<file path="src/rtl/return_stack_pkg.sv">
// return_stack_pkg: shared defaults and types for the return-address stack.
//   DefWidth - default return-address width (matches the program counter)
//   DefDepth - default number of stack entries (power of two, >= 2)
//   addr_t   - return address at default width
//   depth_t  - entry count 0..DefDepth
//   ptr_t    - entry index 0..DefDepth-1
package return_stack_pkg;

    localparam int unsigned DefWidth = 8;
    localparam int unsigned DefDepth = 8;

    typedef logic [DefWidth-1:0]           addr_t;
    typedef logic [$clog2(DefDepth):0]     depth_t;
    typedef logic [$clog2(DefDepth)-1:0]   ptr_t;

endpackage

</file>
<file path="src/rtl/lifo_mem.sv">
// lifo_mem: storage array for the return stack.
// Synchronous write, combinational read, no reset (contents above the
// live depth are never read, so they need no defined value).
//   clk_i   - write clock
//   we_i    - write enable
//   waddr_i - write index
//   wdata_i - write data
//   raddr_i - read index
//   rdata_o - read data (combinational)
module lifo_mem #(
    parameter int unsigned WIDTH = 8,
    parameter int unsigned DEPTH = 8
) (
    input  logic                     clk_i,
    input  logic                     we_i,
    input  logic [$clog2(DEPTH)-1:0] waddr_i,
    input  logic [WIDTH-1:0]         wdata_i,
    input  logic [$clog2(DEPTH)-1:0] raddr_i,
    output logic [WIDTH-1:0]         rdata_o
);

    logic [WIDTH-1:0] mem_q [DEPTH];

    always_ff @(posedge clk_i) begin
        if (we_i) begin
            mem_q[waddr_i] <= wdata_i;
        end
    end

    assign rdata_o = mem_q[raddr_i];

endmodule

</file>
<file path="src/rtl/return_stack.sv">
// return_stack: hardware call/return address stack.
//   clk       - clock, rising edge
//   reset_n   - asynchronous active-low reset
//   push      - call: store pc_in + 1
//   pop       - return: emit top entry on ret_addr with a load pulse
//   pc_in     - program counter at the call instruction
//   clr_err   - clears sticky overflow/underflow
//   ret_addr  - registered return address (held while load is low)
//   load      - one-cycle parallel-load strobe for the program counter
//   depth     - current entry count
//   empty     - depth == 0
//   full      - depth == DEPTH
//   overflow  - sticky: push dropped because full
//   underflow - sticky: pop dropped because empty
module return_stack
    import return_stack_pkg::*;
#(
    parameter int unsigned WIDTH = DefWidth,
    parameter int unsigned DEPTH = DefDepth
) (
    input  logic                   clk,
    input  logic                   reset_n,
    input  logic                   push,
    input  logic                   pop,
    input  logic [WIDTH-1:0]       pc_in,
    input  logic                   clr_err,
    output logic [WIDTH-1:0]       ret_addr,
    output logic                   load,
    output logic [$clog2(DEPTH):0] depth,
    output logic                   empty,
    output logic                   full,
    output logic                   overflow,
    output logic                   underflow
);

    localparam int unsigned PtrW = $clog2(DEPTH);
    localparam logic [PtrW:0] DepthOne  = (PtrW + 1)'(1);
    localparam logic [PtrW:0] DepthFull = (PtrW + 1)'(DEPTH);

    logic [PtrW:0]      depth_q, depth_d;
    logic [WIDTH-1:0]   ret_addr_q, ret_addr_d;
    logic               load_q, load_d;
    logic               overflow_q, overflow_d;
    logic               underflow_q, underflow_d;

    logic               pop_ok, push_ok;
    logic [PtrW-1:0]    top_idx, wr_idx;
    logic [WIDTH-1:0]   rd_data, wr_data;

    assign empty = (depth_q == '0);
    assign full  = (depth_q == DepthFull);

    assign pop_ok  = pop && !empty;
    // A simultaneous accepted pop frees the top slot, so full does not block the push.
    assign push_ok = push && (!full || pop_ok);

    assign top_idx = PtrW'(depth_q - DepthOne);
    // Push+pop replaces the top entry in place; a lone push appends above it.
    assign wr_idx  = pop_ok ? top_idx : depth_q[PtrW-1:0];
    assign wr_data = pc_in + WIDTH'(1);

    lifo_mem #(
        .WIDTH (WIDTH),
        .DEPTH (DEPTH)
    ) u_lifo_mem (
        .clk_i   (clk),
        .we_i    (push_ok),
        .waddr_i (wr_idx),
        .wdata_i (wr_data),
        .raddr_i (top_idx),
        .rdata_o (rd_data)
    );

    always_comb begin
        depth_d = depth_q;
        if (push_ok && !pop_ok) begin
            depth_d = depth_q + DepthOne;
        end else if (pop_ok && !push_ok) begin
            depth_d = depth_q - DepthOne;
        end

        ret_addr_d = pop_ok ? rd_data : ret_addr_q;
        load_d     = pop_ok;

        // A new error in the same cycle wins over clr_err.
        overflow_d  = (push && !push_ok) || (overflow_q && !clr_err);
        underflow_d = (pop && !pop_ok) || (underflow_q && !clr_err);
    end

    always_ff @(posedge clk or negedge reset_n) begin
        if (!reset_n) begin
            depth_q     <= '0;
            ret_addr_q  <= '0;
            load_q      <= 1'b0;
            overflow_q  <= 1'b0;
            underflow_q <= 1'b0;
        end else begin
            depth_q     <= depth_d;
            ret_addr_q  <= ret_addr_d;
            load_q      <= load_d;
            overflow_q  <= overflow_d;
            underflow_q <= underflow_d;
        end
    end

    assign depth     = depth_q;
    assign ret_addr  = ret_addr_q;
    assign load      = load_q;
    assign overflow  = overflow_q;
    assign underflow = underflow_q;

endmodule

</file>
<file path="config.mk">
export PLATFORM = ihp-sg13g2
export DESIGN_NAME = return_stack
export DESIGN_NICKNAME = d
export VERILOG_FILES = /design/src/rtl/return_stack_pkg.sv /design/src/rtl/lifo_mem.sv /design/src/rtl/return_stack.sv
export SDC_FILE = /design/constraint.sdc
export NUM_CORES = 1
export LEC_CHECK = 0
export ABC_AREA = 1
export BUFFER_PORTS_ARGS = -buffer_cell sg13g2_buf_4
export CAP_MARGIN = 15
export CORE_AREA = 20 20 191 194
export CTS_BUF_LIST = sg13g2_buf_8
export CTS_CLUSTER_SIZE = 5
export DETAILED_ROUTE_END_ITERATION = 6
export DIE_AREA = 0 0 211 214
export PLACE_DENSITY = 0.45
export REMOVE_ABC_BUFFERS = 1
export SYNTH_ARGS = -nofsm -noshare
export SYNTH_HDL_FRONTEND = slang
export SYNTH_SLANG_ARGS = --single-unit
</file>
<file path="constraint.sdc">
create_clock -name clk -period 2.1 [get_ports clk]
set_clock_uncertainty 0.2 [all_clocks]
set_input_delay 0.105 -clock clk [delete_from_list [all_inputs] [get_ports clk]]
set_output_delay 0.105 -clock clk [all_outputs]
set_load 0.005 [all_outputs]
</file>
==> results of run 1 <==
==> sequential cells by signal, indices dropped and copies added, names as in the netlist <==
name	count
u_lifo_mem.mem_q	64
ret_addr	8
depth	4
load	1
overflow	1
underflow	1
==> cell usage after synthesis (all sizes together) <==
library cell	count	area, um2
nand2	243	1810
dfrbpq	79	3870
inv	31	172
o21ai	29	263
nor2	23	200
nand3	20	181
a22oi	18	195
nand2b	8	72.6
nor2b	8	76.2
xnor2	8	116
buf	7	59.9
a21oi	6	54.4
xor2	3	43.5
a21o	2	25.4
nand3b	1	12.7
nand4	1	10.9
tiehi	1	7.26
==> worst paths after layout <==
check / start / end / slack, ns / cells past startpoint
setup / recovery: depth[0] / u_lifo_mem.mem_q[5][4] / 0.16 / 8
hold / removal: pc_in[5] / u_lifo_mem.mem_q[0][5] / 0.01 / 4
setup reg to reg: depth[0] / u_lifo_mem.mem_q[5][4] / 0.16 / 8
hold reg to reg: u_lifo_mem.mem_q[0][5] / u_lifo_mem.mem_q[0][5] / 0.09 / 2
max in group asynchronous: reset_n / ret_addr[5] / 1.12 / 3
min in group asynchronous: reset_n / overflow / 0.26 / 2
==> per-layer routing <==
layer,routed length (um),GRT usage [%],vias to the layer above
Metal5,14,0,-
Metal2,7910,11.1,1496
Metal1,-,-,1801
Metal3,8320,9.45,23
Metal4,169,0,2
==> cell families (layout without fill, tap and decap cells) <==
kind of cell,after synthesis,after routing
AO/OA/AOI/OAI,55,55
XOR/XNOR,11,11
buffers and inverters,38,101
flip-flops,79,79
other,1,64
AND/OR/NAND/NOR,304,304
==> layout make-up <==
class | count | area [um2]
Timing Repair Buffer | 52 | 642
Clock buffer | 17 | 401
Clock inverter | 1 | 5.44
Fill cell | 2004 | 20400
Inverter | 31 | 172
Multi-Input combinational cell | 370 | 3070
Tie cell | 64 | 464
Sequential cell | 79 | 3870
==> metrics by stage <==
| stage | util, % | setup TNS, ns | total power [mW] | hold WS (ns) |
|---|---|---|---|---|
| finish | 29.7 | 0 | 6.01 | 0.00969 |
| global route | 29.7 | -0.308 | 6.40 | 0.0187 |
| CTS | 29.7 | 0 | 6.08 | 0.0188 |
| detailed placement | 28.0 | 0 | 5.06 | 0.0787 |
| global placement | 28.0 | 0 | 5.04 | 0.0747 |
| floorplan | - | 0 | 4.27 | 0.00201 |
==> what timing repair did <==
| action | CTS | global route |
|---|---|---|
| endpoints found under the hold margin | 11 | 0 |
| endpoints found under the setup margin | 0 | 14 |
| gates resized for setup | 0 | 2 |
| hold buffers | 6 | 0 |
==> critical path: stages, from the launching register on <==
cell      delay (ns)
dfrbpq_1        0.23
nor2_2          0.16
nand3_1         0.28
nand2_2         0.16
xnor2_1         0.12
nor2_1          0.21
nand2_1         0.30
nand2_1         0.09
nand2_1         0.06
==> power breakdown <==
group | switching (mW) | internal (mW)
logic | 1.14 | 0.687
registers | 0.224 | 2.98
clock network | 0.394 | 0.590
==> impl_metrics.json, run 1 <==
{
  "worst_pin_slew_ns": 0.637,
  "end_kind": "flip-flop",
  "grt_pass1_wl_um": 24800,
  "final_common_cell": "nand2_1",
  "synth-compound-area-share_pct": 7.51,
  "muxShareOfSynthArea_pct": 0,
  "hold_path.class": "primary input to flip-flop",
  "start_kind": "flip-flop",
  "power-per-cell-area_nw_per_um2": 697,
  "finalSetupViolCount": 0,
  "path_clk_slew_ns": 0.03,
  "dpl_worst_slack_ns": 0.181,
  "num_vias": 3322,
  "final_cells": 614,
  "root_buffer": "buf_8",
  "area_delta_synth_final_pct": 20.3,
  "gr-total-overflow": 0,
  "yosys.area_share.simple_pct": 32.9,
  "port_buffers": 29,
  "nNetsFinal": 628,
  "cts_tree": "done",
  "synthXorXnorAreaFrac_pct": 2.23,
  "final.min_clock_period_ns": 1.94,
  "layout-drive-gt1-share_pct": 11.7,
  "grt_max_degree": 17,
  "synth_comb_area_leader": "simple AND/OR/NAND/NOR gates",
  "cts_buffers": 17,
  "yosys_warnings": 1,
  "drv_fanout": 1,
  "design_area_um2": 8620,
  "synth_cells": 488,
  "p_leak_nw": 1300,
  "max_freq_mhz": 515,
  "crit_required_ns": 2.01,
  "die_y_um": 214,
  "final_cell_mix": "nand2_1 (229), dfrbpq_1 (79), tiehi (64)",
  "place_inst": 590,
  "tapCellCount": 0,
  "die-area_um2": 45200,
  "setup_ws_ns": 0.157,
  "dr.pass1.iters": 4,
  "hold_violations": 0,
  "period_share_pct": 92.5,
  "critical_path_class": "flip-flop to flip-flop",
  "ant_nets": 0,
  "viasPerCell": 5.41,
  "gp_congestion": 0.495,
  "h-tree-depth": 4,
  "ys_seq_area_share_pct": 54.0,
  "rsz0062_at_grt": "true",
  "synth_seq_cells": 79,
  "cap_violations": 0,
  "drt_wl_total_um": 16400,
  "clock-sinks": 79,
  "status": "finished with violations",
  "wl_per_cell_um": 26.7,
  "ir_worst_vdd_mv": 19.2,
  "slew_headroom_pct": 74.6,
  "synthDistinctLibCells": 23,
  "insertion_delay_ns": 0.24,
  "grt_usage_pct": 5.10,
  "cts_setup_buffers": 0,
  "hpwl_um": 12500,
  "drc": 0,
  "antenna_found_initial": 0,
  "die_w_um": 211,
  "grt_pass1_vias": 3461,
  "drtIter0Drc": 138,
  "synth_area_um2": 7170,
  "crit_fanout": 8,
  "critical_path_arrival_ns": 1.86,
  "avgSynthCellArea_um2": 14.7,
  "slew_viol_final": 0,
  "core_um2": 29000,
  "initial_core_util_pct": 24.7,
  "violations": "fanout limit",
  "diodes": 0,
  "ios": 30,
  "placed_cell_area_um2": 8110,
  "row_count": 45,
  "ctsLongestPathBuffers": 2
}
(Power assumes the default switching activity.)
==> run 2, diff against run 1 <==
Settings changed: SETUP_SLACK_MARGIN set to 0.2, SLEW_MARGIN set to 20.
==> run 2 against run 1 <==
Net effect: the flow still finishes with violations (fanout limit); sequential power about the same; count of clock-buffer cells in the layout is the same; power increased by 1.0%; critical path depth rose by 2; first-iteration DRC count decreased by 2.9%.
==> impl_metrics.json, run 2 (synthesized netlist as in run 1, its figures left out) <==
{
  "violations": "fanout limit",
  "finalSetupViolCount": 0,
  "row_count": 45,
  "dr.pass1.iters": 4,
  "ctsLongestPathBuffers": 2,
  "whs_ns": 0.00918,
  "dr_wl_metal3_um": 8380,
  "gr-total-overflow": 0,
  "final_common_cell": "nand2_1",
  "port_buffers": 29,
  "initial_core_util_pct": 24.7,
  "drv_fanout": 1,
  "p_leak_nw": 1290,
  "max_freq_mhz": 576,
  "cts_tree": "done",
  "metal4_wirelength_um": 123,
  "critPathMostFrequentCell": "nand2_2",
  "grt_usage_pct": 5.11,
  "ios": 30,
  "start_kind": "flip-flop",
  "clock-sinks": 79,
  "cts_buffers": 17,
  "setup_ws_ns": 0.363,
  "die_y_um": 214,
  "crit_required_ns": 2.02,
  "nNetsFinal": 639,
  "worst_pin_slew_ns": 0.666,
  "crit_start": "depth[0]",
  "regMostFlops": "u_lifo_mem.mem_q",
  "grt_max_degree": 17,
  "end_kind": "flip-flop",
  "grt_pass1_wl_um": 24800,
  "critical_path_class": "flip-flop to flip-flop",
  "min-delay-start": "pc_in[5]",
  "reg2regPathDepth": 10,
  "root_buffer": "buf_8",
  "insertion_delay_ns": 0.23,
  "status": "finished with violations",
  "largest_register_ff_count": 64,
  "final.min_clock_period_ns": 1.74,
  "layout-drive-gt1-share_pct": 12.8,
  "tns_ns": 0,
  "rsz0062_at_grt": "false",
  "path_clk_slew_ns": 0.03,
  "die_w_um": 211,
  "h-tree-depth": 4,
  "power-per-cell-area_nw_per_um2": 692,
  "period_share_pct": 82.7,
  "final_core_util_pct": 30.3,
  "drc": 0,
  "core_um2": 29000,
  "cap_violations": 0,
  "antenna_found_initial": 0,
  "viasPerCell": 5.36,
  "grt_pass1_vias": 3463,
  "area_delta_synth_final_pct": 22.5,
  "final_cells": 625,
  "dpl_worst_slack_ns": 0.181,
  "ir_worst_vdd_mv": 19.4,
  "place_inst": 590,
  "hpwl_um": 12500,
  "path_cells": "nor2_2 -> nand3_1 -> nand2_2 -> nor2_1 -> nor2b_2 -> nand2_2 -> inv_1 -> nand2_2 -> nand2_1 -> nand2_1",
  "critical_path_arrival_ns": 1.65,
  "cpMaxStageDelayCell": "dfrbpq_1",
  "ant_nets": 0,
  "gp_congestion": 0.495,
  "crit_fanout": 8,
  "num_vias": 3352,
  "hold_path.class": "primary input to flip-flop",
  "drtIter0Drc": 134,
  "drt_wl_total_um": 16500,
  "hold_violations": 0,
  "cp-endpoint": "u_lifo_mem.mem_q[2][7]",
  "slew_viol_final": 0,
  "slowest_delay_ns": 0.23,
  "diodes": 0,
  "tapCellCount": 0,
  "final_cell_mix": "nand2_1 (227), dfrbpq_1 (79), tiehi (64)",
  "design_area_um2": 8780,
  "r2r_slack_ns": 0.36,
  "wl_per_cell_um": 26.5,
  "die-area_um2": 45200,
  "slew_headroom_pct": 73.4,
  "total_power_mw": 6.07,
  "r2r_end": "u_lifo_mem.mem_q[2][7]",
  "rr_startpoint": "depth[0]",
  "drt-metal2-wl_um": 8030,
  "placed_cell_area_um2": 8110
}
[run 2: changes by cell type in the layout (fill, tap and decap cells not counted), sizes merged]
cell  previous run  this run
buf             63        74
[run 2: routing by layer]
layer | vias up | share of wire [%] | GRT usage, %
Metal1 | 1824 | - | -
Metal2 | 1492 | 49 | 11.1
Metal3 | 36 | 51 | 9.45
Metal4 | 0 | 0.74 | 0
Metal5 | - | 0 | 0
[run 2: worst min-delay path by stage]
stage                                  end  slack, ns  cells past startpoint
CTS                 u_lifo_mem.mem_q[0][5]       0.02                      4
floorplan                         depth[0]      0.002                      0
global route        u_lifo_mem.mem_q[0][5]       0.02                      4
detailed placement  u_lifo_mem.mem_q[0][3]       0.08                      2
finish              u_lifo_mem.mem_q[0][5]      0.009                      4
global placement    u_lifo_mem.mem_q[0][3]       0.07                      2
[run 2: layout make-up]
cell class                 instances  area, um2
fill                            1996      20200
sequential                        79       3870
multi-input combinational        370       3080
timing repair buffer              63        787
tie                               64        464
clock buffer                      17        401
inverter                          31        172
clock inverter                     1       5.44
[run 2: timing repair]
item	in CTS	in global routing
hold buffers	6	0
pin swaps	0	6
endpoints found under the setup margin	21	64
setup buffers	0	11
resized for setup	1	5
endpoints found under the hold margin	11	0
[run 2: worst max-delay path: cells and delay by family, from the launching register on]
family                 cells  cell delay [ns]
DFF                        1             0.23
buffers and inverters      1             0.08
and+or+nand+nor            9             1.11
[run 2: power breakdown]
part	switching, mW	total [mW]	internal [mW]
clock	0.392	0.983	0.590
combinational	1.16	1.89	0.729
sequential	0.224	3.20	2.98
==> run 3, diff against run 2 <==
Clock period 2.1 ns to 1.6 ns, I/O delays scaled along.
==> run 3 against run 2 <==
Net effect: via count grew 6.7%; wire length grew 5.8%; highest routed layer unchanged; critical path type unchanged; the flow still finishes with violations (fanout limit); combinational power grew 74%; critical endpoint is now depth[2].
==> impl_metrics.json, run 3 (synthesized netlist as in run 1, its figures left out) <==
{
  "h-tree-depth": 4,
  "drt_wl_total_um": 17500,
  "die_y_um": 214,
  "drc": 0,
  "ios": 30,
  "row_count": 45,
  "cp-endpoint": "depth[2]",
  "slew_headroom_pct": 85.3,
  "finalSetupViolCount": 0,
  "crit_required_ns": 1.52,
  "crit_start": "depth[0]",
  "r2r_slack_ns": 0.10,
  "area_delta_synth_final_pct": 37.6,
  "clock-sinks": 79,
  "worst_pin_slew_ns": 0.368,
  "final_common_cell": "nand2_1",
  "cap_violations": 0,
  "ir_worst_vdd_mv": 20.0,
  "grt_usage_pct": 5.34,
  "drv_fanout": 1,
  "grt_max_degree": 17,
  "start_kind": "flip-flop",
  "slew_viol_final": 0,
  "layout-drive-gt1-share_pct": 32.3,
  "die-area_um2": 45200,
  "violations": "fanout limit",
  "final_cells": 675,
  "cts_buffers": 17,
  "dpl_worst_slack_ns": -0.0754,
  "antenna_found_initial": 0,
  "crit_fanout": 4,
  "period_share_pct": 93.7,
  "fill_cells": 1936,
  "grt_pass1_wl_um": 26200,
  "tapCellCount": 0,
  "critPathMostFrequentCell": "buf_1",
  "cpMaxStageDelayCell": "dfrbpq_2",
  "slowest_delay_ns": 0.20,
  "final.min_clock_period_ns": 1.50,
  "die_w_um": 211,
  "port_buffers": 29,
  "critical_path_class": "flip-flop to flip-flop",
  "status": "finished with violations",
  "critical_path_arrival_ns": 1.42,
  "final_core_util_pct": 34.0,
  "setup_ws_ns": 0.101,
  "num_vias": 3577,
  "initial_core_util_pct": 24.7,
  "path_clk_slew_ns": 0.03,
  "grt_pass1_vias": 3782,
  "root_buffer": "buf_8",
  "ant_nets": 0,
  "power-per-cell-area_nw_per_um2": 894,
  "hold_violations": 0,
  "insertion_delay_ns": 0.23,
  "path_cells": "nor2_2 -> buf_8 -> nand2_2 -> nand2_2 -> inv_2 -> nor2_2 -> buf_1 -> buf_1 -> buf_1 -> buf_1 -> buf_1 -> buf_1 -> inv_2 -> nand2_2 -> nand2_2 -> nand2_2",
  "final_cell_mix": "nand2_1 (138), nand2_2 (105), dfrbpq_1 (77)",
  "reg2regPathDepth": 16,
  "hpwl_um": 12600,
  "viasPerCell": 5.30,
  "gr-total-overflow": 0,
  "regMostFlops": "u_lifo_mem.mem_q",
  "r2r_end": "depth[2]",
  "core_um2": 29000,
  "rr_startpoint": "depth[0]",
  "p_leak_nw": 1250,
  "end_kind": "flip-flop",
  "wl_per_cell_um": 25.9,
  "cts_tree": "done",
  "dr.pass1.iters": 4,
  "diodes": 0,
  "gp_congestion": 0.499,
  "drtIter0Drc": 151,
  "min-delay-start": "pc_in[6]",
  "hold_path.class": "primary input to flip-flop",
  "rsz0062_at_grt": "true",
  "ctsLongestPathBuffers": 2,
  "place_inst": 613,
  "largest_register_ff_count": 64,
  "max_freq_mhz": 667,
  "nNetsFinal": 689
}
[run 3: cell count changes in the layout (fill, tap and decap cells not counted), moves of 3 or more]
cell	before	now
buf_1	24	39
buf_2	0	15
buf_8	21	40
inv_1	30	25
inv_2	2	5
nand2_1	227	138
nand2_2	16	105
nor2_1	12	8
nor2_2	11	15
[run 3: cell type report]
| cell class | count | area [um2] | share of cell area, % |
|---|---|---|---|
| flip-flops and latches | 79 | 3870 | 39.3 |
| clock buffers | 17 | 401 | 4.07 |
| inverters | 31 | 196 | 1.99 |
| repair buffers | 113 | 1490 | 15.1 |
| multi-input cells | 370 | 3430 | 34.8 |
| clock inverters | 1 | 5.44 | 0.0552 |
| tie cells | 64 | 464 | 4.71 |
[run 3: per-layer routing]
layer   up-vias  wire length [um]  GRT usage, %
Metal4        0               367        0.0895
Metal3       57              8450          9.43
Metal5        -                 0             0
Metal2     1596              8680          12.1
Metal1     1924                 -             -
[run 3: per-stage QoR]
stage               hold WS (ns)  setup TNS, ns  cell area (um2)  power (mW)
CTS                       0.0425              0             9430        8.50
finish                    0.0380              0             9860        8.81
floorplan                -0.0230          -4.56             7570        5.60
global placement          0.0768        -0.0593             8320        6.73
global route              0.0325        -0.0452             9860        9.34
detailed placement        0.0791         -0.418             8320        6.75
[run 3: repair_timing]
item	in CTS	in global routing
gates resized for setup	65	82
endpoints found under the setup margin	73	79
pin swaps	25	49
setup buffers	29	10
endpoints found under the hold margin	8	1
hold buffers	6	1
[run 3: worst max-delay path: cells and delay by family (launching register included)]
family,cells,cell delay [ns]
buffers and inverters,9,0.57
and+or+nand+nor,7,0.40
DFF,1,0.20
[run 3: report_power, final]
part / internal (mW) / total [mW] / switching [mW]
clock: 0.774 / 1.30 / 0.523
sequential: 3.91 / 4.23 / 0.312
combinational: 1.49 / 3.29 / 1.80
total: 6.17 / 8.81 / 2.64
[run 3: worst min-delay path by stage]
stage,endpoint,slack [ns],cells after the start
6_report,u_lifo_mem.mem_q[2][6],0.04,5
5_1_grt,u_lifo_mem.mem_q[2][6],0.03,5
4_1_cts,u_lifo_mem.mem_q[5][5],0.04,5
3_5_place_dp,ret_addr[0],0.08,1
3_3_place_gp,u_lifo_mem.mem_q[0][3],0.08,2
2_1_floorplan,depth[0],-0.02,0
